This run uses the IHP SG13G2 PDK with a modified .lib file. The gates' delay, capacitance and power values were changed, so the results differ from those of the original IHP SG13G2. The other PDK files (.lef, .gds, wire RC) are unchanged.

**src/rtl/pc_fetch_unit.sv**
```systemverilog
`default_nettype none
// ============================================================================
//  Module   : pc_fetch_unit
//  Purpose  : PC sequencer for the single-cycle MIPS core: boot/run/halt
//             control, stall hold, out-of-range fetch fault, retired count.
//  Options  : PC_HALT_DETECT_EN -- a taken jump/branch to its own PC halts.
//  Revision : 1.0 - initial release
// ============================================================================
module pc_fetch_unit #(
  parameter int unsigned ADDR_WIDTH   = 8,
  parameter int unsigned IMEM_BYTES   = 128,
  parameter int unsigned RESET_VECTOR = 0
) (
  input  logic                  clk,
  input  logic                  reset_n,
  input  logic                  Stall,
  input  logic                  Zero,
  input  logic                  Branch,
  input  logic                  Jump,
  input  logic [31:0]           SEImm,
  input  logic [25:0]           JumpValue,
  output logic [ADDR_WIDTH-1:0] ReadAddr,
  output logic [ADDR_WIDTH-1:0] PC_Plus4,
  output logic                  Halted,
  output logic                  AddrFault,
  output logic [15:0]           InstrCount
);

  localparam logic [1:0] c_st_boot = 2'd0;
  localparam logic [1:0] c_st_run  = 2'd1;
  localparam logic [1:0] c_st_halt = 2'd2;

  localparam logic [ADDR_WIDTH-1:0] c_reset_pc = ADDR_WIDTH'(RESET_VECTOR);
  localparam logic [ADDR_WIDTH-1:0] c_pc_step  = ADDR_WIDTH'(4);
  localparam logic [15:0]           c_cnt_max  = 16'hFFFF;

  logic [1:0]            r_state;
  logic [ADDR_WIDTH-1:0] r_pc;
  logic [15:0]           r_instr_count;
  logic                  r_addr_fault;
  logic                  r_halted;

  logic [ADDR_WIDTH-1:0] w_pc_plus4;
  logic [ADDR_WIDTH-1:0] w_jump_target;
  logic [ADDR_WIDTH-1:0] w_branch_target;
  logic [ADDR_WIDTH-1:0] w_next_pc;
  logic                  w_branch_taken;
  logic                  w_fault;
  logic                  w_self_hit;

  // All target arithmetic is cast straight to the PC width so carries and
  // upper immediate bits fall away, giving modulo-2^ADDR_WIDTH behaviour.
  always_comb begin
    w_pc_plus4      = r_pc + c_pc_step;
    w_jump_target   = ADDR_WIDTH'({JumpValue, 2'b00});
    w_branch_target = w_pc_plus4 + ADDR_WIDTH'(SEImm << 2);
    w_branch_taken  = Branch & Zero;
    w_next_pc       = w_pc_plus4;
    if (Jump) begin
      w_next_pc = w_jump_target;
    end else if (w_branch_taken) begin
      w_next_pc = w_branch_target;
    end
  end

  // Widened compare so an IMEM_BYTES at or beyond 2^ADDR_WIDTH never faults.
  assign w_fault = (64'(w_next_pc) >= 64'(IMEM_BYTES));

`ifdef PC_HALT_DETECT_EN
  assign w_self_hit = (Jump | w_branch_taken) & (w_next_pc == r_pc);
`else
  assign w_self_hit = 1'b0;
`endif

  always_ff @(posedge clk or negedge reset_n) begin
    if (!reset_n) begin
      r_state       <= c_st_boot;
      r_pc          <= c_reset_pc;
      r_instr_count <= 16'd0;
      r_addr_fault  <= 1'b0;
      r_halted      <= 1'b0;
    end else begin
      case (r_state)
        c_st_boot: begin
          r_state <= c_st_run;
        end
        c_st_run: begin
          if (!Stall) begin
            // The faulting or self-targeting transition still retires.
            r_pc <= w_next_pc;
            if (r_instr_count != c_cnt_max) begin
              r_instr_count <= r_instr_count + 16'd1;
            end
            if (w_fault) begin
              r_addr_fault <= 1'b1;
              r_state      <= c_st_halt;
              r_halted     <= 1'b1;
            end else if (w_self_hit) begin
              r_state  <= c_st_halt;
              r_halted <= 1'b1;
            end
          end
        end
        c_st_halt: begin
          r_state <= c_st_halt;
        end
        default: begin
          r_state  <= c_st_halt;
          r_halted <= 1'b1;
        end
      endcase
    end
  end

  assign ReadAddr   = r_pc;
  assign PC_Plus4   = w_pc_plus4;
  assign Halted     = r_halted;
  assign AddrFault  = r_addr_fault;
  assign InstrCount = r_instr_count;

endmodule
`default_nettype wire
```
**config.mk**
```make
export PLATFORM = ihp-sg13g2
export DESIGN_NAME = pc_fetch_unit
export DESIGN_NICKNAME = d
export VERILOG_FILES = /design/src/rtl/pc_fetch_unit.sv
export SDC_FILE = /design/constraint.sdc
export NUM_CORES = 1
export LEC_CHECK = 0
export BUFFER_PORTS_ARGS = -buffer_cell sg13g2_buf_2
export CAP_MARGIN = 20
export CORE_MARGIN = 25
export CORE_UTILIZATION = 48
export DETAILED_ROUTE_END_ITERATION = 8
export LIB_FILES = /design/modified/sg13g2_stdcell_typ_1p20V_25C.lib
export PLACE_DENSITY = 0.82
export SETUP_SLACK_MARGIN = 0.3
export SLEW_MARGIN = 20
export SYNTH_ARGS = -nofsm -noshare
export SYNTH_HDL_FRONTEND = slang
export SYNTH_SLANG_ARGS = --single-unit
```
**constraint.sdc**
```tcl
create_clock -name clk -period 2.1 [get_ports clk]
set_clock_uncertainty 0.2 [all_clocks]
set_input_delay 0.21 -clock clk [delete_from_list [all_inputs] [get_ports clk]]
set_output_delay 0.21 -clock clk [all_outputs]
set_load 0.05 [all_outputs]
```
**ihp-sg13g2_excerpts/config.mk**
```make
# Excerpt of ihp-sg13g2/config.mk
# A value set with ?= is a default, which the design's own settings replace.
export DONT_USE_CELLS += \
sg13g2_lgcp_1 \
sg13g2_sighold \
sg13g2_slgcp_1 \
sg13g2_dfrbp_2
export IO_PLACER_V ?= Metal2
export IO_PLACER_H ?= Metal3
export MIN_ROUTING_LAYER    ?= Metal2
export MAX_ROUTING_LAYER    ?= Metal5
```
**ihp-sg13g2_excerpts/tech.lef**
```lef
# Excerpt of ihp-sg13g2/lef/sg13g2_tech.lef
LAYER Metal2
  TYPE ROUTING ;
  DIRECTION VERTICAL ;
  PITCH 0.48 ;
  WIDTH 0.20 ;
END Metal2
LAYER Metal3
  TYPE ROUTING ;
  DIRECTION HORIZONTAL ;
  PITCH 0.42 ;
  WIDTH 0.20 ;
END Metal3
LAYER Metal4
  TYPE ROUTING ;
  DIRECTION VERTICAL ;
  PITCH 0.48 ;
  WIDTH 0.20 ;
END Metal4
LAYER Metal5
  TYPE ROUTING ;
  DIRECTION HORIZONTAL ;
  PITCH 0.42 ;
  WIDTH 0.20 ;
END Metal5
# Excerpt of ihp-sg13g2/lef/sg13g2_stdcell.lef
SITE CoreSite
  CLASS CORE ;
  SIZE 0.48 BY 3.78 ;
END CoreSite
```
**ihp-sg13g2_excerpts/setRC.tcl**
```tcl
# Excerpt of ihp-sg13g2/setRC.tcl
# kohm/um and pF/um, for estimates until the routed wires are extracted.
set_layer_rc -layer Metal2 -resistance 2.53519E-03 -capacitance 1.69121E-04
set_layer_rc -layer Metal3 -resistance 1.54329E-03 -capacitance 1.82832E-04
set_layer_rc -layer Metal4 -resistance 6.31424E-04 -capacitance 1.66454E-04
set_layer_rc -layer Metal5 -resistance 6.84051E-04 -capacitance 8.57431E-05
set_wire_rc -signal -resistance 2.07259E-03 -capacitance 1.73072E-04
set_wire_rc -clock -resistance 2.48603E-03 -capacitance 1.44812E-04
```
**ihp-sg13g2_excerpts/modified/cells.lib**
```liberty
/* modified .lib (not the original values) */
/* Excerpt of the modified library that the flow read. Cells: for some kinds of gate, the type with
   the most instances after synthesis of the first run. It also covers part of the worst setup path
   after layout of the first run. Some of that path's arcs have their delay table, with only the
   index points near the path's slews and loads. The other tables are samples, cut to their first
   index points. Everything else is left out. */
/* /design/modified/sg13g2_stdcell_typ_1p20V_25C.lib (modified) */
library (sg13g2_stdcell_typ_1p20V_25C) {
  delay_model : table_lookup;
  capacitive_load_unit (1,pf);
  leakage_power_unit : "1pW";
  time_unit : "1ns";
  voltage_unit : "1V";
  nom_voltage : 1.2;
  power_lut_template (POWER_7x7ds1) {
    variable_1 : input_transition_time;
    variable_2 : total_output_net_capacitance;
  }
  lu_table_template (TIMING_DELAY_7x7ds1) {
    variable_1 : input_net_transition;
    variable_2 : total_output_net_capacitance;
  }
  power_lut_template (passive_POWER_7x1ds1) {
    variable_1 : input_transition_time;
  }
  cell (sg13g2_a21oi_1) {
    area : 9.072;
    cell_leakage_power : 164.847;
    pin (Y) {
      direction : "output";
      function : "!((A1*A2)+B1)";
      timing () {
        related_pin : "A1";
        timing_sense : negative_unate;
        timing_type : combinational;
        cell_rise (TIMING_DELAY_7x7ds1) {
          index_1 ("0.0186, 0.0966");
          index_2 ("0.001, 0.0234, 0.039");
          values ( \
            "0.041281, 0.157259, 0.236488", \
            "0.0639301, 0.185823, 0.265425" \
          );
        }
      }
    }
    pin (A1) {
      direction : "input";
      capacitance : 0.00259197;
      rise_capacitance : 0.00256789;
      fall_capacitance : 0.00261605;
    }
    pin (A2) {
      direction : "input";
      capacitance : 0.00262256;
      rise_capacitance : 0.00266241;
      fall_capacitance : 0.00258272;
    }
    pin (B1) {
      direction : "input";
      capacitance : 0.00247533;
      rise_capacitance : 0.00253597;
      fall_capacitance : 0.0024147;
    }
  }
  cell (sg13g2_and2_1) {
    area : 9.072;
    cell_leakage_power : 167.884;
    pin (X) {
      direction : "output";
      function : "(A*B)";
    }
    pin (A) {
      direction : "input";
      capacitance : 0.00223745;
      rise_capacitance : 0.00223905;
      fall_capacitance : 0.00223585;
    }
    pin (B) {
      direction : "input";
      capacitance : 0.00223179;
      rise_capacitance : 0.00227876;
      fall_capacitance : 0.00218481;
    }
  }
  cell (sg13g2_and4_2) {
    area : 16.3296;
    pin (X) {
      direction : "output";
      function : "(A*B*C*D)";
      timing () {
        related_pin : "C";
        timing_sense : positive_unate;
        timing_type : combinational;
        cell_rise (TIMING_DELAY_7x7ds1) {
          index_1 ("0.0186, 0.0966, 0.174");
          index_2 ("0.001, 0.0468");
          values ( \
            "0.214974, 0.344281", \
            "0.252965, 0.383226", \
            "0.283656, 0.415423" \
          );
        }
      }
    }
    pin (A) {
      direction : "input";
      capacitance : 0.00208883;
      rise_capacitance : 0.00208116;
      fall_capacitance : 0.00209651;
    }
    pin (B) {
      direction : "input";
      capacitance : 0.00219347;
      rise_capacitance : 0.00222791;
      fall_capacitance : 0.00215904;
    }
    pin (C) {
      direction : "input";
      capacitance : 0.00219154;
      rise_capacitance : 0.00223414;
      fall_capacitance : 0.00214895;
    }
    pin (D) {
      direction : "input";
      capacitance : 0.00219745;
      rise_capacitance : 0.00224832;
      fall_capacitance : 0.00214658;
    }
  }
  cell (sg13g2_buf_8) {
    area : 23.5872;
    cell_leakage_power : 1800.99;
    pin (X) {
      direction : "output";
      function : "A";
      timing () {
        related_pin : "A";
        timing_sense : positive_unate;
        timing_type : combinational;
        cell_fall (TIMING_DELAY_7x7ds1) {
          index_1 ("0.0186, 0.0966");
          index_2 ("0.001, 0.1872");
          values ( \
            "0.0939308, 0.19159", \
            "0.149295, 0.248757" \
          );
        }
      }
    }
    pin (A) {
      direction : "input";
      capacitance : 0.00719526;
      rise_capacitance : 0.00731543;
      fall_capacitance : 0.00707508;
    }
  }
  cell (sg13g2_dfrbpq_1) {
    area : 48.9888;
    cell_leakage_power : 1092.5;
    pin (Q) {
      direction : "output";
      function : "IQ";
    }
    pin (CLK) {
      direction : "input";
      capacitance : 0.00276968;
      rise_capacitance : 0.00296935;
      fall_capacitance : 0.00253673;
      internal_power () {
        rise_power (passive_POWER_7x1ds1) {
          index_1 ("0.0186, 0.0966");
          values ( \
            "0.0127038, 0.0122596" \
          );
        }
      }
    }
    pin (D) {
      direction : "input";
      capacitance : 0.00141962;
      rise_capacitance : 0.00140953;
      fall_capacitance : 0.00142972;
    }
    pin (RESET_B) {
      direction : "input";
      capacitance : 0.00508666;
      rise_capacitance : 0.00509659;
      fall_capacitance : 0.00507838;
    }
    ff (IQ,IQN) {
      clear : "RESET_B'";
      clocked_on : "CLK";
      next_state : "D";
    }
  }
  cell (sg13g2_dfrbpq_2) {
    area : 50.8032;
    pin (Q) {
      direction : "output";
      function : "IQ";
      timing () {
        related_pin : "CLK";
        timing_sense : non_unate;
        timing_type : rising_edge;
        cell_rise (TIMING_DELAY_7x7ds1) {
          index_1 ("0.0186, 0.0966, 0.174");
          index_2 ("0.001, 0.0468");
          values ( \
            "0.256243, 0.366045", \
            "0.313693, 0.423481", \
            "0.352994, 0.462758" \
          );
        }
      }
    }
    pin (CLK) {
      direction : "input";
      capacitance : 0.00277906;
      rise_capacitance : 0.00297907;
      fall_capacitance : 0.00254571;
    }
    pin (D) {
      direction : "input";
      capacitance : 0.00142328;
      rise_capacitance : 0.00141333;
      fall_capacitance : 0.00143324;
    }
    pin (RESET_B) {
      direction : "input";
      capacitance : 0.00513072;
      rise_capacitance : 0.00514108;
      fall_capacitance : 0.00512209;
    }
    ff (IQ,IQN) {
      clear : "RESET_B'";
      clocked_on : "CLK";
      next_state : "D";
    }
  }
  cell (sg13g2_inv_1) {
    area : 5.4432;
    cell_leakage_power : 157.508;
    pin (Y) {
      direction : "output";
      function : "!(A)";
    }
    pin (A) {
      direction : "input";
      capacitance : 0.00235131;
      rise_capacitance : 0.00239374;
      fall_capacitance : 0.00230888;
    }
  }
  cell (sg13g2_inv_2) {
    area : 7.2576;
    pin (Y) {
      direction : "output";
      function : "!(A)";
      timing () {
        related_pin : "A";
        timing_sense : negative_unate;
        timing_type : combinational;
        cell_fall (TIMING_DELAY_7x7ds1) {
          index_1 ("0.0186, 0.0966, 0.174");
          index_2 ("0.001, 0.0468");
          values ( \
            "0.0204173, 0.0845669", \
            "0.0403774, 0.138354", \
            "0.0506954, 0.178404" \
          );
        }
      }
    }
    pin (A) {
      direction : "input";
      capacitance : 0.0046534;
      rise_capacitance : 0.00473665;
      fall_capacitance : 0.00457015;
    }
  }
  cell (sg13g2_mux4_1) {
    area : 38.1024;
    cell_leakage_power : 920.651;
    pin (X) {
      direction : "output";
      function : "(A0*(!S0*!S1))+(A1*(S0*!S1))+(A2*(!S0*S1))+(A3*(S0*S1))";
      timing () {
        related_pin : "A0";
        timing_sense : positive_unate;
        timing_type : combinational;
        cell_rise (TIMING_DELAY_7x7ds1) {
          index_1 ("0.0186, 0.0966");
          index_2 ("0.001, 0.0234");
          values ( \
            "0.164992, 0.26061", \
            "0.204535, 0.300316" \
          );
        }
      }
    }
    pin (A0) {
      direction : "input";
      capacitance : 0.00200333;
      rise_capacitance : 0.00203463;
      fall_capacitance : 0.00197202;
    }
    pin (A1) {
      direction : "input";
      capacitance : 0.00198701;
      rise_capacitance : 0.0020164;
      fall_capacitance : 0.00195764;
    }
    pin (A2) {
      direction : "input";
      capacitance : 0.00200236;
      rise_capacitance : 0.00203242;
      fall_capacitance : 0.0019723;
    }
    pin (A3) {
      direction : "input";
      capacitance : 0.00204682;
      rise_capacitance : 0.00207604;
      fall_capacitance : 0.0020176;
    }
    pin (S0) {
      direction : "input";
      capacitance : 0.00593912;
      rise_capacitance : 0.00707808;
      fall_capacitance : 0.00480017;
    }
    pin (S1) {
      direction : "input";
      capacitance : 0.003613;
      rise_capacitance : 0.00365278;
      fall_capacitance : 0.00357322;
    }
  }
  cell (sg13g2_nand2_1) {
    area : 7.2576;
    cell_leakage_power : 182.803;
    pin (Y) {
      direction : "output";
      function : "!(A*B)";
      internal_power () {
        related_pin : "B";
        rise_power (POWER_7x7ds1) {
          index_1 ("0.0186, 0.0966");
          index_2 ("0.001, 0.0234, 0.039");
          values ( \
            "0.00151534, 0.00162995, 0.00161078", \
            "0.00139683, 0.0015242, 0.00152824" \
          );
        }
      }
    }
    pin (A) {
      direction : "input";
      capacitance : 0.00242418;
      rise_capacitance : 0.00245922;
      fall_capacitance : 0.00238914;
    }
    pin (B) {
      direction : "input";
      capacitance : 0.00250162;
      rise_capacitance : 0.00260067;
      fall_capacitance : 0.00240257;
    }
  }
  cell (sg13g2_nand2_2) {
    area : 10.8864;
    pin (Y) {
      direction : "output";
      function : "!(A*B)";
      timing () {
        related_pin : "B";
        timing_sense : negative_unate;
        timing_type : combinational;
        cell_fall (TIMING_DELAY_7x7ds1) {
          index_1 ("0.0186, 0.0966");
          index_2 ("0.001, 0.0468");
          values ( \
            "0.0352168, 0.139844", \
            "0.0602233, 0.178661" \
          );
        }
      }
    }
    pin (A) {
      direction : "input";
      capacitance : 0.00469696;
      rise_capacitance : 0.00477474;
      fall_capacitance : 0.00461919;
    }
    pin (B) {
      direction : "input";
      capacitance : 0.00479903;
      rise_capacitance : 0.00499994;
      fall_capacitance : 0.00459812;
    }
  }
  cell (sg13g2_nor2_1) {
    area : 7.2576;
    cell_leakage_power : 155.896;
    pin (Y) {
      direction : "output";
      function : "!(A+B)";
      timing () {
        related_pin : "A";
        timing_sense : negative_unate;
        timing_type : combinational;
        cell_rise (TIMING_DELAY_7x7ds1) {
          index_1 ("0.0186, 0.0966, 0.174");
          index_2 ("0.001, 0.0234");
          values ( \
            "0.0339778, 0.140063", \
            "0.0531446, 0.165272", \
            "0.0635591, 0.187269" \
          );
        }
      }
    }
    pin (A) {
      direction : "input";
      capacitance : 0.00215888;
      rise_capacitance : 0.00213865;
      fall_capacitance : 0.00217912;
    }
    pin (B) {
      direction : "input";
      capacitance : 0.00207253;
      rise_capacitance : 0.00212487;
      fall_capacitance : 0.00202019;
    }
  }
  cell (sg13g2_o21ai_1) {
    area : 9.072;
    cell_leakage_power : 148.169;
    pin (Y) {
      direction : "output";
      function : "!((A1+A2)*B1)";
      timing () {
        related_pin : "A1";
        timing_sense : negative_unate;
        timing_type : combinational;
        cell_rise (TIMING_DELAY_7x7ds1) {
          index_1 ("0.0186, 0.0966, 0.174");
          index_2 ("0.001, 0.0234");
          values ( \
            "0.0581521, 0.194555", \
            "0.082953, 0.222748", \
            "0.0990791, 0.246876" \
          );
        }
      }
    }
    pin (A1) {
      direction : "input";
      capacitance : 0.00276467;
      rise_capacitance : 0.00284063;
      fall_capacitance : 0.00268871;
    }
    pin (A2) {
      direction : "input";
      capacitance : 0.00273929;
      rise_capacitance : 0.00289258;
      fall_capacitance : 0.002586;
    }
    pin (B1) {
      direction : "input";
      capacitance : 0.0026319;
      rise_capacitance : 0.00270569;
      fall_capacitance : 0.0025581;
    }
  }
  cell (sg13g2_or2_1) {
    area : 9.072;
    cell_leakage_power : 252.769;
    pin (X) {
      direction : "output";
      function : "(A+B)";
      timing () {
        related_pin : "A";
        timing_sense : positive_unate;
        timing_type : combinational;
        cell_rise (TIMING_DELAY_7x7ds1) {
          index_1 ("0.0186, 0.0966, 0.174");
          index_2 ("0.001, 0.0234, 0.039");
          values ( \
            "0.052421, 0.113777, 0.15417", \
            "0.0869833, 0.148826, 0.189268", \
            "0.109272, 0.171924, 0.212327" \
          );
        }
      }
    }
    pin (A) {
      direction : "input";
      capacitance : 0.00259219;
      rise_capacitance : 0.00258227;
      fall_capacitance : 0.0026021;
    }
    pin (B) {
      direction : "input";
      capacitance : 0.00241198;
      rise_capacitance : 0.00246641;
      fall_capacitance : 0.00235753;
    }
  }
  cell (sg13g2_xnor2_1) {
    area : 14.5152;
    cell_leakage_power : 459.65;
    pin (Y) {
      direction : "output";
      function : "!(A^B)";
      internal_power () {
        related_pin : "B";
        rise_power (POWER_7x7ds1) {
          index_1 ("0.0186, 0.0966");
          index_2 ("0.001, 0.0234, 0.039");
          values ( \
            "0.0100229, 0.00998122, 0.00975382", \
            "0.00959801, 0.00979665, 0.00974838" \
          );
        }
      }
    }
    pin (A) {
      direction : "input";
      capacitance : 0.00539692;
      rise_capacitance : 0.00542878;
      fall_capacitance : 0.00536506;
    }
    pin (B) {
      direction : "input";
      capacitance : 0.00488478;
      rise_capacitance : 0.00490523;
      fall_capacitance : 0.00486433;
    }
  }
  cell (sg13g2_xor2_1) {
    area : 14.5152;
    pin (X) {
      direction : "output";
      function : "(A^B)";
      timing () {
        related_pin : "B";
        timing_sense : non_unate;
        timing_type : combinational;
        cell_rise (TIMING_DELAY_7x7ds1) {
          index_1 ("0.0186, 0.0966");
          index_2 ("0.001, 0.0234, 0.039");
          values ( \
            "0.0493765, 0.179455, 0.267832", \
            "0.075174, 0.210992, 0.299806" \
          );
        }
      }
    }
    pin (A) {
      direction : "input";
      capacitance : 0.00551546;
      rise_capacitance : 0.0055811;
      fall_capacitance : 0.0054498;
    }
    pin (B) {
      direction : "input";
      capacitance : 0.00493019;
      rise_capacitance : 0.0050081;
      fall_capacitance : 0.00485227;
    }
  }
}
```
Results with the modified .lib:
# After elaboration in Yosys (flattened, before gate mapping)
# Cells that the tools add are included.
dict set report word_totals {
  ff_bits 28
  latchBits 0
  mem_bits_rw 0
  mem_bits_ro 0
  input_bits 64
  word_cells 32
  memories 0
}
dict set report op_classes {
  addsub 3
  n_mul 0
  div 0
  magnitude_cmp 1
  n_eq_ne 5
  shifts 0
  mux 8
  n_bitwise 3
  reduce_logical 7
}
# operator n
set ops {}
lappend ops {{$add 16x1->16 const B} 1}
lappend ops {{$mux 8} 2}
lappend ops {{$ne 16x16->1 const B} 1}
lappend ops {{$reduce_and 3->1} 3}
lappend ops {{$add 8x3->8 const B} 1}
lappend ops {{$add 8x8->8} 1}
lappend ops {{$ge 8x8->1 const B} 1}
lappend ops {{$mux 2} 2}
lappend ops {{$ne 2x2->1 const B} 2}
lappend ops {{$pmux 2 s2} 1}
lappend ops {{$reduce_and 2->1} 2}
lappend ops {{$eq 2x1->1 const B} 1}
lappend ops {{$eq 2x2->1 const B} 1}
lappend ops {{$logic_not 2->1} 1}
lappend ops {{$mux 1} 2}
lappend ops {{$not 1->1} 2}
lappend ops {{$pmux 1 s2} 1}
lappend ops {{$reduce_or 2->1} 1}
lappend ops {{$and 1x1->1} 1}

# Logic depth before layout (Yosys ltp)
# Gate-level depths: netlist of the first run.
dict set report depth {
  ltp_word 8
  depth_mapped 9
  mapped_depth_nobuf 7
}

# Worst setup path after synthesis of the first run
# OpenSTA, ideal clock, no wires.
dict set report synth_timing {
  path_kind {reg-to-reg}
  startpoint {register r_pc[3] (netlist: ReadAddr[3])}
  endpoint {register r_addr_fault (netlist: AddrFault)}
  arrival_ns 1.733
  required_ns 1.711
  path_slack_ns -0.022
  path_stages_with_launch 9
  n_path_buf 2
  period_less_slack_ns 2.122
  cell_sequence {dfrbpq_1 buf_8 and4_1 buf_8 nand2_2 xor2_1 mux4_1 nand2_2 o21ai_1}
}
dict set report synth_between {
  elab_chain_cells 6
}
# element line
set synth_rtl {}
lappend synth_rtl {{from (decl)} 38} ;# logic [ADDR_WIDTH-1:0] r_pc;
lappend synth_rtl {{from (signal assigned)} 78} ;# r_pc <= c_reset_pc;
lappend synth_rtl {{from (signal assigned)} 90} ;# r_pc <= w_next_pc;
lappend synth_rtl {{$add 8x3->8 *} 54} ;# w_pc_plus4 = r_pc + c_pc_step;
lappend synth_rtl {{$add 8x8->8} 56} ;# w_branch_target = w_pc_plus4 + ADDR_WIDTH'(SEImm << 2);
lappend synth_rtl {{$mux 8 *} 61} ;# end else if (w_branch_taken) begin
lappend synth_rtl {{$mux 8 *} 59} ;# if (Jump) begin
lappend synth_rtl {{$ge 8x8->1 *} 67} ;# assign w_fault = (64'(w_next_pc) >= 64'(IMEM_BYTES));
lappend synth_rtl {{$reduce_and 3->1 (no line) *} n/a}
lappend synth_rtl {{to (signal assigned)} 80} ;# r_addr_fault <= 1'b0;
lappend synth_rtl {{to (signal assigned)} 95} ;# r_addr_fault <= 1'b1;
lappend synth_rtl {{to (decl)} 40} ;# logic r_addr_fault;
# Mark *: on every way between the ends. The rest lies on a longest branch, timed or not.
# A chain may end at the register's enable or synchronous reset.

# Worst setup path in the final report of the first run
dict set report layout_timing {
  startpoint {register r_pc[2] (netlist: ReadAddr[2])}
  endpoint {output port PC_Plus4[7]}
}
dict set report layout_between {
  elab_chain_cells 1
}
# element line
set layout_rtl {}
lappend layout_rtl {{$add 8x3->8} 54}
lappend layout_rtl {{to (decl)} 23} ;# output logic [ADDR_WIDTH-1:0] PC_Plus4,
# Every way passes these cells.

# The excerpt's cells in the synthesized netlist of the first run
# cell n area_um2
set synth_cells_by_type {}
lappend synth_cells_by_type {dfrbpq_1 28 1371.7}
lappend synth_cells_by_type {nand2_1 20 145.2}
lappend synth_cells_by_type {nor2_1 18 130.6}
lappend synth_cells_by_type {xnor2_1 16 232.2}
lappend synth_cells_by_type {a21oi_1 16 145.2}
lappend synth_cells_by_type {o21ai_1 12 108.9}
lappend synth_cells_by_type {inv_1 9 49.0}
lappend synth_cells_by_type {xor2_1 6 87.1}
lappend synth_cells_by_type {buf_8 5 117.9}
lappend synth_cells_by_type {and2_1 4 36.3}
lappend synth_cells_by_type {or2_1 3 27.2}
lappend synth_cells_by_type {nand2_2 2 21.8}
lappend synth_cells_by_type {mux4_1 1 38.1}
lappend synth_cells_by_type {inv_2 1 7.3}
lappend synth_cells_by_type {{other types (21)} 59 642.1}
lappend synth_cells_by_type {total 200 3160.5}

# Cell delays on the worst setup path of the routed design of the first run
# With extracted wires. A load is pins plus wire; the timer also models wire resistance, so a delay can differ from the table's value at that load.
dict set report layout_launch {
  path_kind {reg-to-output}
  launch_clock_arrival_ns 0.2920
}
# cell arc edges wire_delay_in_ns input_transition_ns fanout load_pF cell_delay_ns
set layout_path_arcs {}
lappend layout_path_arcs {dfrbpq_2 CLK->Q rise->rise 0.0000 0.0746 5 0.0173 0.3365}
lappend layout_path_arcs {and4_2 C->X rise->rise 0.0000 0.0731 5 0.0197 0.2945}
lappend layout_path_arcs {nand2_2 B->Y rise->fall 0.0003 0.0952 2 0.0092 0.0809}
lappend layout_path_arcs {xor2_1 B->X fall->rise 0.0001 0.0636 3 0.0182 0.1668}
lappend layout_path_arcs {inv_2 A->Y rise->fall 0.0001 0.1716 1 0.0081 0.0700}
lappend layout_path_arcs {buf_8 A->X fall->fall 0.0001 0.0490 1 0.0546 0.1434}
dict set report layout_path_end {
  arrival_ns 1.3856
  required_ns 1.6900
  path_slack_ns 0.3044
}

Results with the modified .lib:
==> results of run 1 <==
per-layer routing:
metal | wire, um | share of wire (%) | GRT usage [%] | vias to the layer above
Metal1 | - | - | - | 855
Metal2 | 3720 | 58 | 13.7 | 700
Metal3 | 2640 | 41 | 7.55 | 28
Metal4 | 102 | 1.6 | 0 | 2
Metal5 | 2 | 0.031 | 0 | -
synthesized netlist by cell type, types with 5 or more instances:
cell type,n
sg13g2_buf_8,5
sg13g2_nand3_1,16
sg13g2_inv_1,9
sg13g2_nor2_1,18
sg13g2_xor2_1,6
sg13g2_a21oi_1,16
sg13g2_xnor2_1,16
sg13g2_o21ai_1,12
sg13g2_nand2_1,20
sg13g2_dfrbpq_1,28
worst register-to-register path: stages (launching register included):
cell             delay (ns)
sg13g2_dfrbpq_2        0.34
sg13g2_and3_1          0.16
sg13g2_a221oi_1        0.16
sg13g2_buf_2           0.22
sg13g2_a21oi_1         0.07
sg13g2_nor4_2          0.13
sg13g2_mux4_1          0.22
sg13g2_nand2_2         0.06
sg13g2_nand2_1         0.06
worst paths after layout:
path / end / cells past startpoint / slack [ns] / from
setup / recovery: PC_Plus4[7] / 5 / 0.30 / ReadAddr[2]
hold / removal: r_state[0] / 4 / 0.03 / JumpValue[5]
setup reg to reg: Halted / 8 / 0.31 / ReadAddr[3]
hold reg to reg: AddrFault / 2 / 0.21 / AddrFault
max in group asynchronous: ReadAddr[2] / 2 / 1.12 / reset_n
min in group asynchronous: InstrCount[6] / 1 / 0.09 / reset_n
registers in the layout, indices dropped and copies added, names as in the netlist:
signal / flops
Halted: 1
InstrCount: 16
r_state: 2
AddrFault: 1
ReadAddr: 8
power by group:
| part | internal (mW) | switching [mW] |
|---|---|---|
| clock | 0.0808 | 0.107 |
| combinational | 0.315 | 0.492 |
| sequential | 0.973 | 0.0631 |
cell type report:
type                       count  area [um^2]
fill                         364         2530
multi-input combinational    151         1580
sequential                    28         1380
inverter                      10         58.1
timing repair buffer          79          762
clock buffer                   8         94.3
cell families (layout without fill, tap and decap cells):
group | after synthesis | count (layout) | synth area share [%]
DFF | 28 | 28 | 43.4
muxes | 2 | 2 | 1.78
buffers and inverters | 21 | 97 | 7.18
AOI/OAI and AO/OA | 41 | 41 | 13.3
and+or+nand+nor | 86 | 86 | 24.2
xor gates and xnor gates | 22 | 22 | 10.1
repair_timing:
item / 4_1_cts / 5_1_grt
setup buffers: 4 / 6
endpoints found under the hold margin: 4 / 0
hold buffers: 5 / 0
cloned: 0 / 0
pin swaps: 1 / 1
setup endpoints to repair: 4 / 9
resized for setup: 3 / 10
==> flow_summary.html, run 1 <==
<table>
<tr><th>Metric</th><th>Value</th></tr>
<tr><th colspan="2">Run status</th></tr>
<tr><td>Run status</td><td>completed</td></tr>
<tr><th colspan="2">Clock network</th></tr>
<tr><td># H-tree levels</td><td>2</td></tr>
<tr><td>Latest clock arrival within the worst-skew pair</td><td>approximately 0.30 ns</td></tr>
<tr><td>Clock buffer count from CTS</td><td>5</td></tr>
<tr><td>CTS tree</td><td>done</td></tr>
<tr><td>Cell at the root of the clock tree</td><td>sg13g2_buf_4</td></tr>
<tr><td>Clock Pin Slew Worst Setup and Hold Paths</td><td>0.08 ns</td></tr>
<tr><td>Clk sink count</td><td>28</td></tr>
<tr><td>Clock buffer depth</td><td>2</td></tr>
<tr><th colspan="2">Cells and area</th></tr>
<tr><td>Most frequent cells in the layout</td><td>sg13g2_buf_2 (52), sg13g2_dfrbpq_1 (24), sg13g2_buf_1 (22)</td></tr>
<tr><td>Antenna fix cells</td><td>0</td></tr>
<tr><td>Leading cell type in the layout, fill and taps excluded</td><td>sg13g2_buf_2</td></tr>
<tr><td>Share of the core filled with cells</td><td>60.5%</td></tr>
<tr><td>Final instance count without filler cells</td><td>276</td></tr>
<tr><td>Area growth from synthesis to final layout</td><td>22.5%</td></tr>
<tr><td>Final nets</td><td>339</td></tr>
<tr><td>Area of all placed cells without fillers</td><td>3870 um^2</td></tr>
<tr><td>Fraction of final layout cells sized beyond drive strength 1</td><td>27.5%</td></tr>
<tr><th colspan="2">Yosys</th></tr>
<tr><td>Post-Synthesis Mean Instance Area</td><td>15.8 um^2</td></tr>
<tr><td>Largest area contributor in the synthesized netlist</td><td>sg13g2_dfrbpq_1</td></tr>
<tr><td>Cells after Synth</td><td>200</td></tr>
<tr><td>Commonest register cell after synthesis</td><td>sg13g2_dfrbpq_1</td></tr>
<tr><td>Count of unique library cells instantiated by Yosys</td><td>35</td></tr>
<tr><td>Synth top area cells</td><td>sg13g2_dfrbpq_1 (43%), sg13g2_xnor2_1 (7.3%), sg13g2_a21oi_1 (4.6%)</td></tr>
<tr><td>Seq/Total Area, Yosys</td><td>43.4%</td></tr>
<tr><td>Net Count, Synth</td><td>264</td></tr>
<tr><td>Cell area after synthesis</td><td>3160 um^2</td></tr>
<tr><td>Total of flip-flops plus latches after synthesis</td><td>28</td></tr>
<tr><td>Warning count from the yosys run</td><td>1</td></tr>
<tr><td>Fraction of synthesized cell area taken by the top area cell type</td><td>43.4%</td></tr>
<tr><th colspan="2">Drt</th></tr>
<tr><td>Initial DRT Pass Iterations</td><td>4</td></tr>
<tr><td>WL final</td><td>6460 um</td></tr>
<tr><td>Via count</td><td>about 1600</td></tr>
<tr><td>Initial DRC count</td><td>87</td></tr>
<tr><td>Count of unresolved DRC violations after routing</td><td>0</td></tr>
<tr><td>Via-to-Cell Ratio</td><td>roughly 5.7</td></tr>
<tr><td>Routed Antenna Nets</td><td>0</td></tr>
<tr><td>Average wire length per cell after detail routing</td><td>23.4 um</td></tr>
<tr><th colspan="2">Power</th></tr>
<tr><td>Leakage power of the design</td><td>roughly 290 nW</td></tr>
<tr><td>Max VDD drop</td><td>5460 uV</td></tr>
<tr><td>Power per standard cell area</td><td>~520 nW/um^2</td></tr>
<tr><td>Total power after layout</td><td>2.03 mW</td></tr>
<tr><th colspan="2">Timing</th></tr>
<tr><td>Final number of hold-violating endpoints</td><td>0</td></tr>
<tr><td>Fmax achieved</td><td>0.557 GHz</td></tr>
<tr><td>Transition time of the tightest slew-check pin</td><td>about 0.34 ns</td></tr>
<tr><td>Max Slew Vio Count</td><td>0</td></tr>
<tr><td>Number of endpoints failing setup at the final stage</td><td>0</td></tr>
<tr><td>Max-fanout violation count</td><td>0</td></tr>
<tr><td>Worst hold margin</td><td>roughly 0.032 ns</td></tr>
<tr><td>Setup tns final</td><td>0 ns</td></tr>
<tr><td>Post-route minimum period</td><td>1.80 ns</td></tr>
<tr><td>RSZ-0062 raised after global routing</td><td>yes</td></tr>
<tr><td>Smallest setup slack after layout</td><td>0.304 ns</td></tr>
<tr><td>Max transition margin</td><td>86.6%</td></tr>
<tr><td>Fraction of the cycle the final worst path needs</td><td>approximately 86%</td></tr>
<tr><th colspan="2">Worst setup path</th></tr>
<tr><td>Maximum net fanout on the critical path</td><td>5</td></tr>
<tr><td>CP Data Required Time</td><td>1.69 ns</td></tr>
<tr><td>Setup crit start kind</td><td>register</td></tr>
<tr><td>Worst endpoint data arrival time</td><td>around 1.4 ns</td></tr>
<tr><td>Cell at the slowest stage of the critical path</td><td>sg13g2_dfrbpq_2</td></tr>
<tr><td>Sort of element at the end of the critical path</td><td>output port</td></tr>
<tr><td>Crit Path Category</td><td>reg -&gt; out</td></tr>
<tr><td>Kind of cell adding the most delay to the critical path</td><td>simple AND/OR/NAND/NOR gates</td></tr>
<tr><td>Critical-path cell list</td><td>and4_2, nand2_2, xor2_1, inv_2, buf_8</td></tr>
<tr><td>Slowest Stage Delay on Critical Path</td><td>0.34 ns</td></tr>
<tr><td>Buffers &amp; Inverters on Critical Path</td><td>2</td></tr>
<tr><th colspan="2">Die</th></tr>
<tr><td>Overall die area</td><td>17200 um^2</td></tr>
<tr><td>Standard cell core area</td><td>6400 um^2</td></tr>
<tr><td>Row count</td><td>21</td></tr>
<tr><td>Horizontal extent of the die</td><td>131 um</td></tr>
<tr><td>Count of boundary I/O pins</td><td>98</td></tr>
<tr><td>Initial core utilization</td><td>49.4%</td></tr>
<tr><td>Die Ht</td><td>131 um</td></tr>
<tr><td>Tapcell Cnt</td><td>0</td></tr>
<tr><th colspan="2">Worst hold path</th></tr>
<tr><td>Kind of path behind the tightest hold check</td><td>in -&gt; reg</td></tr>
<tr><th colspan="2">GRT</th></tr>
<tr><td>Antenna violations before repair</td><td>0</td></tr>
<tr><td>Total global routing overflow</td><td>0</td></tr>
<tr><td>Wire length of the first global-routing pass</td><td>roughly 10000 um</td></tr>
<tr><td>Gr usage total</td><td>5.14%</td></tr>
<tr><td>Via count of the first global-routing pass</td><td>1581</td></tr>
<tr><td>Largest net degree at the start of global routing</td><td>9</td></tr>
<tr><th colspan="2">Placement</th></tr>
<tr><td>Final weighted congestion in routability-driven placement</td><td>0.494</td></tr>
<tr><td>Half-perimeter wire length after placement</td><td>about 5200 um</td></tr>
<tr><td># placed instances</td><td>~250</td></tr>
<tr><td>Area after detailed placement</td><td>3560 um^2</td></tr>
<tr><td>Post-Place Setup Slack</td><td>0.313 ns</td></tr>
<tr><td>IO Port Bufs</td><td>51</td></tr>
<tr><th colspan="2">Job</th></tr>
<tr><td>Count of maximum capacitance violations</td><td>0</td></tr>
</table>
No activity file was read; power rests on OpenSTA's default activity.
==> inputs of run 2 (changes only) <==
--- a/config.mk
+++ b/config.mk
@@ -5,6 +5,7 @@
 export SDC_FILE = /design/constraint.sdc
 export NUM_CORES = 1
 export LEC_CHECK = 0
+export ABC_AREA = 1
 export BUFFER_PORTS_ARGS = -buffer_cell sg13g2_buf_2
 export CAP_MARGIN = 20
 export CORE_MARGIN = 25
Results with the modified .lib:
==> run 2 against run 1 <==
Against the previous run:
- the flow now finishes with violations (setup timing)
- core utilization is 15 points higher
- register-to-register slack worse by 0.33 ns
- routed wire length is 48% higher
- count of clock-buffer cells in the layout is 1 lower
- final cell count is 41% higher
- clock power is 4% higher
- global-route usage is 1.2 points higher
- via count is 37% higher
- power is 51% lower
- synthesized cell count is 18% higher
- sequential share of layout area is 7.0 points lower
- fmax is 15% lower
- critical path type is now reg -> reg
==> flow_summary.html, run 2 <==
<table>
<tr><th>Metric</th><th>Value</th></tr>
<tr><th colspan="2">Yosys</th></tr>
<tr><td>Commonest register cell after synthesis</td><td>sg13g2_dfrbpq_1</td></tr>
<tr><td>Count of unique library cells instantiated by Yosys</td><td>23 (-34%)</td></tr>
<tr><td>Fraction of synthesized cell area taken by the top area cell type</td><td>43.4% (about the same)</td></tr>
<tr><td>Synth top area cells</td><td>sg13g2_dfrbpq_1 (43%), sg13g2_inv_1 (10%), sg13g2_nor2_1 (8.5%)</td></tr>
<tr><td>Cell area after synthesis</td><td>3160 um^2 (about the same)</td></tr>
<tr><td>Cells after Synth</td><td>236 (+18%)</td></tr>
<tr><td>Net Count, Synth</td><td>300 (+14%)</td></tr>
<tr><td>Cell with the most instances after synthesis</td><td>sg13g2_inv_1</td></tr>
<tr><td>Seq/Total Area, Yosys</td><td>43.4% (about the same)</td></tr>
<tr><td>Total of flip-flops plus latches after synthesis</td><td>28 (unchanged)</td></tr>
<tr><td>Most frequent cells after synthesis</td><td>sg13g2_inv_1 (58), sg13g2_nor2_1 (37), sg13g2_dfrbpq_1 (28), sg13g2_a21oi_1 (18), sg13g2_o21ai_1 (12)</td></tr>
<tr><td>Warning count from the yosys run</td><td>1 (unchanged)</td></tr>
<tr><td>Post-Synthesis Mean Instance Area</td><td>13.4 um^2 (-15%)</td></tr>
<tr><td>Largest area contributor in the synthesized netlist</td><td>sg13g2_dfrbpq_1</td></tr>
<tr><th colspan="2">Drt</th></tr>
<tr><td>Count of unresolved DRC violations after routing</td><td>0 (unchanged)</td></tr>
<tr><td>Routed length on Metal3</td><td>3090 um (+17%)</td></tr>
<tr><td>Via count</td><td>2169 (+37%)</td></tr>
<tr><td>Average wire length per cell after detail routing</td><td>24.5 um (+4.8%)</td></tr>
<tr><td>Via-to-Cell Ratio</td><td>5.58 (-2.9%)</td></tr>
<tr><td>Initial DRC count</td><td>151 (+74%)</td></tr>
<tr><td>WL final</td><td>9550 um (+48%)</td></tr>
<tr><td>Routed length on Metal2</td><td>5140 um (+38%)</td></tr>
<tr><td>Wire length on Metal4</td><td>1310 um (+1200%)</td></tr>
<tr><td>Initial DRT Pass Iterations</td><td>4 (unchanged)</td></tr>
<tr><td>Max layer used</td><td>Metal5</td></tr>
<tr><td>Routed Antenna Nets</td><td>0 (unchanged)</td></tr>
<tr><th colspan="2">Placement</th></tr>
<tr><td>Area after detailed placement</td><td>3650 um^2 (+2.6%)</td></tr>
<tr><td>Half-perimeter wire length after placement</td><td>5020 um (-2.8%)</td></tr>
<tr><td>IO Port Bufs</td><td>51 (unchanged)</td></tr>
<tr><td>Final weighted congestion in routability-driven placement</td><td>0.527 (+6.6%)</td></tr>
<tr><td># placed instances</td><td>292 (+15%)</td></tr>
<tr><td>Post-Place Setup Slack</td><td>0.0171 ns (-0.296 ns)</td></tr>
<tr><th colspan="2">Worst setup path</th></tr>
<tr><td>Reg2Reg Launch Point</td><td>InstrCount[0]</td></tr>
<tr><td>Crit Path Category</td><td>reg -&gt; reg</td></tr>
<tr><td>Critical-path cell list</td><td>nand2_2, nor2_2, nand2_2, nor2_2, buf_1, nand2_2, nor2_2, nand2_2, nor2_2, nand2_2, nor2_2, buf_1, buf_1, buf_1, inv_1, nor4_1, nor2_2, inv_2</td></tr>
<tr><td>CP Data Required Time</td><td>2.03 ns (+0.34 ns)</td></tr>
<tr><td>Worst endpoint data arrival time</td><td>2.06 ns (+0.67 ns)</td></tr>
<tr><td>Sort of element at the end of the critical path</td><td>register</td></tr>
<tr><td>Worst reg2reg path endpoint</td><td>InstrCount[11]</td></tr>
<tr><td>Setup crit start kind</td><td>register</td></tr>
<tr><td>Maximum net fanout on the critical path</td><td>2 (-3)</td></tr>
<tr><td>Startpoint of the worst setup timing path</td><td>InstrCount[0]</td></tr>
<tr><td>Cell at the slowest stage of the critical path</td><td>sg13g2_dfrbpq_2</td></tr>
<tr><td>Count of cells along the worst register-to-register path</td><td>18 (+10)</td></tr>
<tr><td>Most common cell type on the critical path</td><td>sg13g2_nor2_2</td></tr>
<tr><td>Worst reg-to-reg setup slack</td><td>-0.02 ns (-0.33 ns)</td></tr>
<tr><td>Slowest Stage Delay on Critical Path</td><td>0.33 ns (about the same)</td></tr>
<tr><th colspan="2">Cells and area</th></tr>
<tr><td>Most frequent cells in the layout</td><td>sg13g2_buf_1 (79), sg13g2_buf_2 (61), sg13g2_inv_1 (45)</td></tr>
<tr><td>Number of flip-flops under the largest register name</td><td>16 (unchanged)</td></tr>
<tr><td>Antenna fix cells</td><td>0 (unchanged)</td></tr>
<tr><td>Leading cell type in the layout, fill and taps excluded</td><td>sg13g2_buf_1</td></tr>
<tr><td>Area of all placed cells without fillers</td><td>4840 um^2 (+25%)</td></tr>
<tr><td>Area growth from synthesis to final layout</td><td>53.1%</td></tr>
<tr><td>Fraction of final layout cells sized beyond drive strength 1</td><td>43.4% (+16 points)</td></tr>
<tr><td>Final nets</td><td>453 (+34%)</td></tr>
<tr><td>Share of the core filled with cells</td><td>75.5% (+15 points)</td></tr>
<tr><td>Final instance count without filler cells</td><td>389 (+41%)</td></tr>
<tr><th colspan="2">GRT</th></tr>
<tr><td>Total global routing overflow</td><td>0 (unchanged)</td></tr>
<tr><td>Gr usage total</td><td>6.31% (+1.2 points)</td></tr>
<tr><td>Largest net degree at the start of global routing</td><td>9 (unchanged)</td></tr>
<tr><td>Via count of the first global-routing pass</td><td>1917 (+21%)</td></tr>
<tr><td>Antenna violations before repair</td><td>0 (unchanged)</td></tr>
<tr><td>Wire length of the first global-routing pass</td><td>12300 um (+21%)</td></tr>
<tr><th colspan="2">Timing</th></tr>
<tr><td>Transition time of the tightest slew-check pin</td><td>0.324 ns (-0.0115 ns)</td></tr>
<tr><td>Max Slew Vio Count</td><td>0 (unchanged)</td></tr>
<tr><td>Max-fanout violation count</td><td>0 (unchanged)</td></tr>
<tr><td>Fraction of the cycle the final worst path needs</td><td>101% (+16 points)</td></tr>
<tr><td>Post-route minimum period</td><td>2.12 ns (+0.327 ns)</td></tr>
<tr><td>Fmax achieved</td><td>0.471 GHz (-15%)</td></tr>
<tr><td>Worst hold margin</td><td>0.0348 ns (+0.00234 ns)</td></tr>
<tr><td>RSZ-0062 raised after global routing</td><td>yes</td></tr>
<tr><td>Smallest setup slack after layout</td><td>-0.0226 ns (-0.327 ns)</td></tr>
<tr><td>Final number of hold-violating endpoints</td><td>0 (unchanged)</td></tr>
<tr><td>Number of endpoints failing setup at the final stage</td><td>5 (+5)</td></tr>
<tr><td>Setup tns final</td><td>-0.0600 ns (-0.0600 ns)</td></tr>
<tr><td>Max transition margin</td><td>87.1% (+0.46 points)</td></tr>
<tr><th colspan="2">Die</th></tr>
<tr><td>Die Ht</td><td>131 um (about the same)</td></tr>
<tr><td>Row count</td><td>21 (unchanged)</td></tr>
<tr><td>Horizontal extent of the die</td><td>131 um (about the same)</td></tr>
<tr><td>Count of boundary I/O pins</td><td>98 (unchanged)</td></tr>
<tr><td>Initial core utilization</td><td>49.3% (about the same)</td></tr>
<tr><td>Overall die area</td><td>17200 um^2 (about the same)</td></tr>
<tr><td>Standard cell core area</td><td>6400 um^2 (unchanged)</td></tr>
<tr><td>Tapcell Cnt</td><td>0 (unchanged)</td></tr>
<tr><th colspan="2">Power</th></tr>
<tr><td>Power spent charging and discharging nets</td><td>0.141 mW (-79%)</td></tr>
<tr><td>Clk network pwr share</td><td>19.6% (+10 points)</td></tr>
<tr><td>Proportion of power drawn by combinational gates</td><td>4.9% (-35 points)</td></tr>
<tr><td>Cell-internal power</td><td>0.853 mW (-38%)</td></tr>
<tr><td>Switching share of total power</td><td>14.2% (-18 points)</td></tr>
<tr><td>Total power after layout</td><td>0.995 mW (-51%)</td></tr>
<tr><td>Sequential fraction of design power</td><td>75.5% (+25 points)</td></tr>
<tr><td>Leakage power of the design</td><td>263 nW (-9.2%)</td></tr>
<tr><td>Max VDD drop</td><td>1620 uV (-70%)</td></tr>
<tr><td>Power per standard cell area</td><td>206 nW/um^2 (-61%)</td></tr>
<tr><th colspan="2">Clock network</th></tr>
<tr><td>Clock buffer depth</td><td>2 (unchanged)</td></tr>
<tr><td>Clock Pin Slew Worst Setup and Hold Paths</td><td>0.08 ns (about the same)</td></tr>
<tr><td># H-tree levels</td><td>2 (unchanged)</td></tr>
<tr><td>Clk sink count</td><td>28 (unchanged)</td></tr>
<tr><td>Clock buffer count from CTS</td><td>5 (unchanged)</td></tr>
<tr><td>Cell at the root of the clock tree</td><td>sg13g2_buf_4</td></tr>
<tr><td>Latest clock arrival within the worst-skew pair</td><td>0.31 ns (about the same)</td></tr>
<tr><td>CTS tree</td><td>done</td></tr>
<tr><th colspan="2">Worst hold path</th></tr>
<tr><td>Cell count of the worst hold path</td><td>3 (-1)</td></tr>
<tr><td>Kind of path behind the tightest hold check</td><td>in -&gt; reg</td></tr>
<tr><td>Worst Min Path Start</td><td>JumpValue[5]</td></tr>
<tr><td>End of the worst hold path</td><td>r_state[1]</td></tr>
<tr><th colspan="2">Job</th></tr>
<tr><td>Count of maximum capacitance violations</td><td>0 (unchanged)</td></tr>
<tr><th colspan="2">Run status</th></tr>
<tr><td>Run status</td><td>complete, but fails checks</td></tr>
<tr><td>Failing checks</td><td>setup timing</td></tr>
</table>
run 2: cell count changes after synthesis, sizes merged, moves of 5 or more:
cell / previous run / this run
inv: 10 / 61
nor3: 4 / 11
nand3: 16 / 0
a21oi: 17 / 23
nand2: 22 / 12
nor4: 3 / 8
nor2b: 4 / 13
nor2: 18 / 45
xnor2: 16 / 7
run 2: worst max-delay path, delay by kind of cell (launching register included):
| kind | cells | cell delay [ns] |
|---|---|---|
| buffers and inverters | 6 | 0.61 |
| DFF | 1 | 0.33 |
| and+or+nand+nor | 12 | 0.81 |
run 2: repair_timing:
action	4_1_cts	5_1_grt
hold buffers	10	0
pin swaps	10	29
setup buffers	61	19
gates resized for setup	22	57
endpoints found under the setup margin	14	22
endpoints found under the hold margin	8	0
run 2: worst max path at each step:
stage / slack, ns / to
3_5_place_dp: 0.02 / InstrCount[2]
4_1_cts: 0.22 / InstrCount[12]
6_report: -0.02 / InstrCount[11]
5_1_grt: -0.14 / InstrCount[11]
2_1_floorplan: -0.03 / InstrCount[0]
3_3_place_gp: 0.08 / InstrCount[2]
run 2: cell families after synthesis:
| logic type | count (synthesis) | share of synthesized area, % |
|---|---|---|
| and+or+nand+nor | 92 | 25.8 |
| DFF | 28 | 43.4 |
| xor gates and xnor gates | 9 | 4.14 |
| AOI/OAI and AO/OA | 39 | 12.6 |
| buffers and inverters | 68 | 14.0 |
run 2: power by group through the flow:
| stage | logic (mW) | registers, mW | clock network, mW |
|---|---|---|---|
| final | 0.0489 | 0.751 | 0.195 |
| after global routing | 0.0533 | 0.749 | 0.215 |
| after CTS | 0.0416 | 0.751 | 0.195 |
| after detailed placement | 0.0332 | 0.767 | 0 |
| after global placement | 0.0321 | 0.767 | 0 |
| after floorplan | 0.0138 | 0.767 | 0 |
run 2: layout make-up:
class	instances	area, um^2
inverters	61	365
fillers	239	1570
flip-flops and latches	28	1380
clock buffers	7	87.1
multi-input cells	140	1610
repair buffers	153	1390
run 2: per-layer routing:
metal	vias up	global-route usage, %
Metal3	143	7.75
Metal2	970	18.4
Metal5	-	0
Metal4	2	0.478
Metal1	1054	-
==> inputs of run 3 (changes only) <==
--- a/config.mk
+++ b/config.mk
@@ -13,6 +13,7 @@
 export DETAILED_ROUTE_END_ITERATION = 8
 export LIB_FILES = /design/modified/sg13g2_stdcell_typ_1p20V_25C.lib
 export PLACE_DENSITY = 0.82
+export RECOVER_POWER = 100
 export SETUP_SLACK_MARGIN = 0.3
 export SLEW_MARGIN = 20
 export SYNTH_ARGS = -nofsm -noshare
Results with the modified .lib:
==> run 3 against run 2 <==
Against the previous run:
- the run still ends with setup timing unresolved
- final area down 0.79%
- sequential power is essentially flat
- clock power about the same
- critical endpoint unchanged
- core utilization shrank 0.60 points
- via count about the same
- combinational power hardly changed
==> flow_summary.html, run 3 (synthesis gave the netlist of run 2 again) <==
<table>
<tr><th>Metric</th><th>Value</th></tr>
<tr><th colspan="2">Worst setup path</th></tr>
<tr><td>Worst reg2reg path endpoint</td><td>InstrCount[11]</td></tr>
<tr><td>Setup crit start kind</td><td>register</td></tr>
<tr><td>Worst endpoint data arrival time</td><td>2.08 ns (+0.02 ns)</td></tr>
<tr><td>Slowest Stage Delay on Critical Path</td><td>0.32 ns (about the same)</td></tr>
<tr><td>Buffers &amp; Inverters on Critical Path</td><td>6 (unchanged)</td></tr>
<tr><td>Most common cell type on the critical path</td><td>sg13g2_nor2_2</td></tr>
<tr><td>CP Data Required Time</td><td>2.03 ns (about the same)</td></tr>
<tr><td>Worst reg-to-reg setup slack</td><td>-0.05 ns (-0.02 ns)</td></tr>
<tr><td>Critical-path cell list</td><td>nand2_2, nor2_2, nand2_2, nor2_2, buf_1, nand2_2, nor2_2, nand2_2, nor2_2, nand2_2, nor2_2, buf_1, buf_1, buf_1, inv_1, nor4_1, nor2_2, inv_2</td></tr>
<tr><td>Crit Path Category</td><td>reg -&gt; reg</td></tr>
<tr><td>Count of cells along the worst register-to-register path</td><td>18 (unchanged)</td></tr>
<tr><td>Reg2Reg Launch Point</td><td>InstrCount[0]</td></tr>
<tr><td>Maximum net fanout on the critical path</td><td>2 (unchanged)</td></tr>
<tr><td>Cell at the slowest stage of the critical path</td><td>sg13g2_dfrbpq_2</td></tr>
<tr><td>Sort of element at the end of the critical path</td><td>register</td></tr>
<tr><td>Kind of cell adding the most delay to the critical path</td><td>simple AND/OR/NAND/NOR gates</td></tr>
<tr><th colspan="2">Clock network</th></tr>
<tr><td>CTS tree</td><td>done</td></tr>
<tr><td>Clk sink count</td><td>28 (unchanged)</td></tr>
<tr><td>Latest clock arrival within the worst-skew pair</td><td>0.31 ns (about the same)</td></tr>
<tr><td>Clock buffer depth</td><td>2 (unchanged)</td></tr>
<tr><td># H-tree levels</td><td>2 (unchanged)</td></tr>
<tr><td>Clock buffer count from CTS</td><td>5 (unchanged)</td></tr>
<tr><td>Clock Pin Slew Worst Setup and Hold Paths</td><td>0.08 ns (about the same)</td></tr>
<tr><td>Cell at the root of the clock tree</td><td>sg13g2_buf_4</td></tr>
<tr><th colspan="2">Timing</th></tr>
<tr><td>Worst hold margin</td><td>0.0318 ns (-0.00298 ns)</td></tr>
<tr><td>Max-fanout violation count</td><td>0 (unchanged)</td></tr>
<tr><td>Setup tns final</td><td>-0.0811 ns (-0.0211 ns)</td></tr>
<tr><td>Fraction of the cycle the final worst path needs</td><td>102% (+1.1 points)</td></tr>
<tr><td>Number of endpoints failing setup at the final stage</td><td>3 (-2)</td></tr>
<tr><td>RSZ-0062 raised after global routing</td><td>yes</td></tr>
<tr><td>Post-route minimum period</td><td>2.15 ns (+0.0233 ns)</td></tr>
<tr><td>Transition time of the tightest slew-check pin</td><td>0.363 ns (+0.0391 ns)</td></tr>
<tr><td>Final number of hold-violating endpoints</td><td>0 (unchanged)</td></tr>
<tr><td>Smallest setup slack after layout</td><td>-0.0458 ns (-0.0233 ns)</td></tr>
<tr><td>Max Slew Vio Count</td><td>0 (unchanged)</td></tr>
<tr><td>Max transition margin</td><td>85.5% (-1.6 points)</td></tr>
<tr><td>Fmax achieved</td><td>0.466 GHz (-1.1%)</td></tr>
<tr><th colspan="2">Placement</th></tr>
<tr><td>Post-Place Setup Slack</td><td>0.0171 ns (unchanged)</td></tr>
<tr><td>Final weighted congestion in routability-driven placement</td><td>0.527 (unchanged)</td></tr>
<tr><td>Area after detailed placement</td><td>3650 um^2 (unchanged)</td></tr>
<tr><td>Half-perimeter wire length after placement</td><td>5020 um (unchanged)</td></tr>
<tr><td>IO Port Bufs</td><td>51 (unchanged)</td></tr>
<tr><td># placed instances</td><td>292 (unchanged)</td></tr>
<tr><th colspan="2">Drt</th></tr>
<tr><td>Routed length on Metal2</td><td>5200 um (+1.1%)</td></tr>
<tr><td>Initial DRC count</td><td>148 (-2.0%)</td></tr>
<tr><td>Wire length on Metal4</td><td>1280 um (-3.0%)</td></tr>
<tr><td>WL final</td><td>9560 um (+0.12%)</td></tr>
<tr><td>Average wire length per cell after detail routing</td><td>24.6 um (+0.12%)</td></tr>
<tr><td>Via-to-Cell Ratio</td><td>5.57 (about the same)</td></tr>
<tr><td>Initial DRT Pass Iterations</td><td>4 (unchanged)</td></tr>
<tr><td>Routed Antenna Nets</td><td>0 (unchanged)</td></tr>
<tr><td>Routed length on Metal3</td><td>3090 um (about the same)</td></tr>
<tr><td>Via count</td><td>2168 (-0.046%)</td></tr>
<tr><td>Count of unresolved DRC violations after routing</td><td>0 (unchanged)</td></tr>
<tr><th colspan="2">Power</th></tr>
<tr><td>Max VDD drop</td><td>1620 uV (about the same)</td></tr>
<tr><td>Proportion of power drawn by combinational gates</td><td>4.9% (about the same)</td></tr>
<tr><td>Clk network pwr share</td><td>19.6% (about the same)</td></tr>
<tr><td>Switching share of total power</td><td>14.1% (-0.061 points)</td></tr>
<tr><td>Sequential fraction of design power</td><td>75.5% (about the same)</td></tr>
<tr><td>Cell-internal power</td><td>0.853 mW (about the same)</td></tr>
<tr><td>Power per standard cell area</td><td>207 nW/um^2 (+0.71%)</td></tr>
<tr><td>Leakage power of the design</td><td>260 nW (-0.96%)</td></tr>
<tr><td>Total power after layout</td><td>0.994 mW (about the same)</td></tr>
<tr><td>Power spent charging and discharging nets</td><td>0.141 mW (-0.51%)</td></tr>
<tr><th colspan="2">Die</th></tr>
<tr><td>Row count</td><td>21 (unchanged)</td></tr>
<tr><td>Initial core utilization</td><td>49.3% (unchanged)</td></tr>
<tr><td>Die Ht</td><td>131 um (unchanged)</td></tr>
<tr><td>Tapcell Cnt</td><td>0 (unchanged)</td></tr>
<tr><td>Horizontal extent of the die</td><td>131 um (unchanged)</td></tr>
<tr><td>Standard cell core area</td><td>6400 um^2 (unchanged)</td></tr>
<tr><td>Overall die area</td><td>17200 um^2 (unchanged)</td></tr>
<tr><td>Count of boundary I/O pins</td><td>98 (unchanged)</td></tr>
<tr><th colspan="2">Cells and area</th></tr>
<tr><td>Share of the core filled with cells</td><td>74.9% (-0.60 points)</td></tr>
<tr><td>Number of flip-flops under the largest register name</td><td>16 (unchanged)</td></tr>
<tr><td>Final instance count without filler cells</td><td>389 (unchanged)</td></tr>
<tr><td>Antenna fix cells</td><td>0 (unchanged)</td></tr>
<tr><td>Final nets</td><td>453 (unchanged)</td></tr>
<tr><td>Leading cell type in the layout, fill and taps excluded</td><td>sg13g2_buf_1</td></tr>
<tr><td>Area growth from synthesis to final layout</td><td>51.9%</td></tr>
<tr><td>Fraction of final layout cells sized beyond drive strength 1</td><td>38.0% (-5.4 points)</td></tr>
<tr><td>Area of all placed cells without fillers</td><td>4800 um^2 (-0.79%)</td></tr>
<tr><td>Most frequent cells in the layout</td><td>sg13g2_buf_1 (100), sg13g2_inv_1 (45), sg13g2_buf_2 (40)</td></tr>
<tr><th colspan="2">GRT</th></tr>
<tr><td>Largest net degree at the start of global routing</td><td>9 (unchanged)</td></tr>
<tr><td>Total global routing overflow</td><td>0 (unchanged)</td></tr>
<tr><td>Antenna violations before repair</td><td>0 (unchanged)</td></tr>
<tr><td>Gr usage total</td><td>6.31% (unchanged)</td></tr>
<tr><td>Wire length of the first global-routing pass</td><td>12300 um (unchanged)</td></tr>
<tr><td>Via count of the first global-routing pass</td><td>1917 (unchanged)</td></tr>
<tr><th colspan="2">Run status</th></tr>
<tr><td>Failing checks</td><td>setup timing</td></tr>
<tr><td>Run status</td><td>complete, but fails checks</td></tr>
<tr><th colspan="2">Worst hold path</th></tr>
<tr><td>Worst Min Path Start</td><td>JumpValue[5]</td></tr>
<tr><td>Kind of path behind the tightest hold check</td><td>in -&gt; reg</td></tr>
<tr><td>End of the worst hold path</td><td>r_state[1]</td></tr>
<tr><td>Cell count of the worst hold path</td><td>3 (unchanged)</td></tr>
<tr><th colspan="2">Job</th></tr>
<tr><td>Count of maximum capacitance violations</td><td>0 (unchanged)</td></tr>
</table>
==> run 3: cell types whose count changed in the layout (fill, tap and decap cells not counted) <==
cell          change
sg13g2_buf_1     +21
sg13g2_buf_2     -21
==> run 3: metal layers <==
metal	up-vias	share of wire, %	global-route usage (%)
Metal5	-	0	0
Metal4	2	13	0.478
Metal3	154	32	7.75
Metal2	958	54	18.4
Metal1	1054	-	-
==> run 3: power by group through the flow <==
stage / logic (mW) / clock network (mW) / registers (mW)
floorplan: 0.0138 / 0 / 0.767
global placement: 0.0321 / 0 / 0.767
detailed placement: 0.0332 / 0 / 0.767
CTS: 0.0416 / 0.195 / 0.751
global route: 0.0531 / 0.215 / 0.749
finish: 0.0487 / 0.195 / 0.751
==> run 3: how the worst max path moves through the flow <==
stage	start	to	slack [ns]	cells after the start
after floorplan	InstrCount[0]	InstrCount[0]	-0.03	18
after global placement	InstrCount[0]	InstrCount[2]	0.08	19
after detailed placement	InstrCount[0]	InstrCount[2]	0.02	19
after CTS	InstrCount[0]	InstrCount[12]	0.22	19
after global routing	InstrCount[1]	InstrCount[11]	-0.14	18
final	InstrCount[0]	InstrCount[11]	-0.05	18
==> run 3: layout make-up <==
cell class                 instances  area, um^2
fill                             258        1600
timing repair buffer             153        1360
inverter                          61         365
multi-input combinational        140        1610
sequential                        28        1380
clock buffer                       7        87.1
==> run 3: tightest hold or removal path, delay by kind of cell <==
kind,cells,cell delay [ns]
buf+inv,1,0.09
compound gates,2,0.20
==> run 3: repair_timing <==
action                                  in CTS  in global routing
resized for setup                           22                 57
endpoints found under the setup margin      14                 22
setup buffers                               61                 19
endpoints found under the hold margin        8                  0
hold buffers                                10                  0
pin swaps                                   10                 29
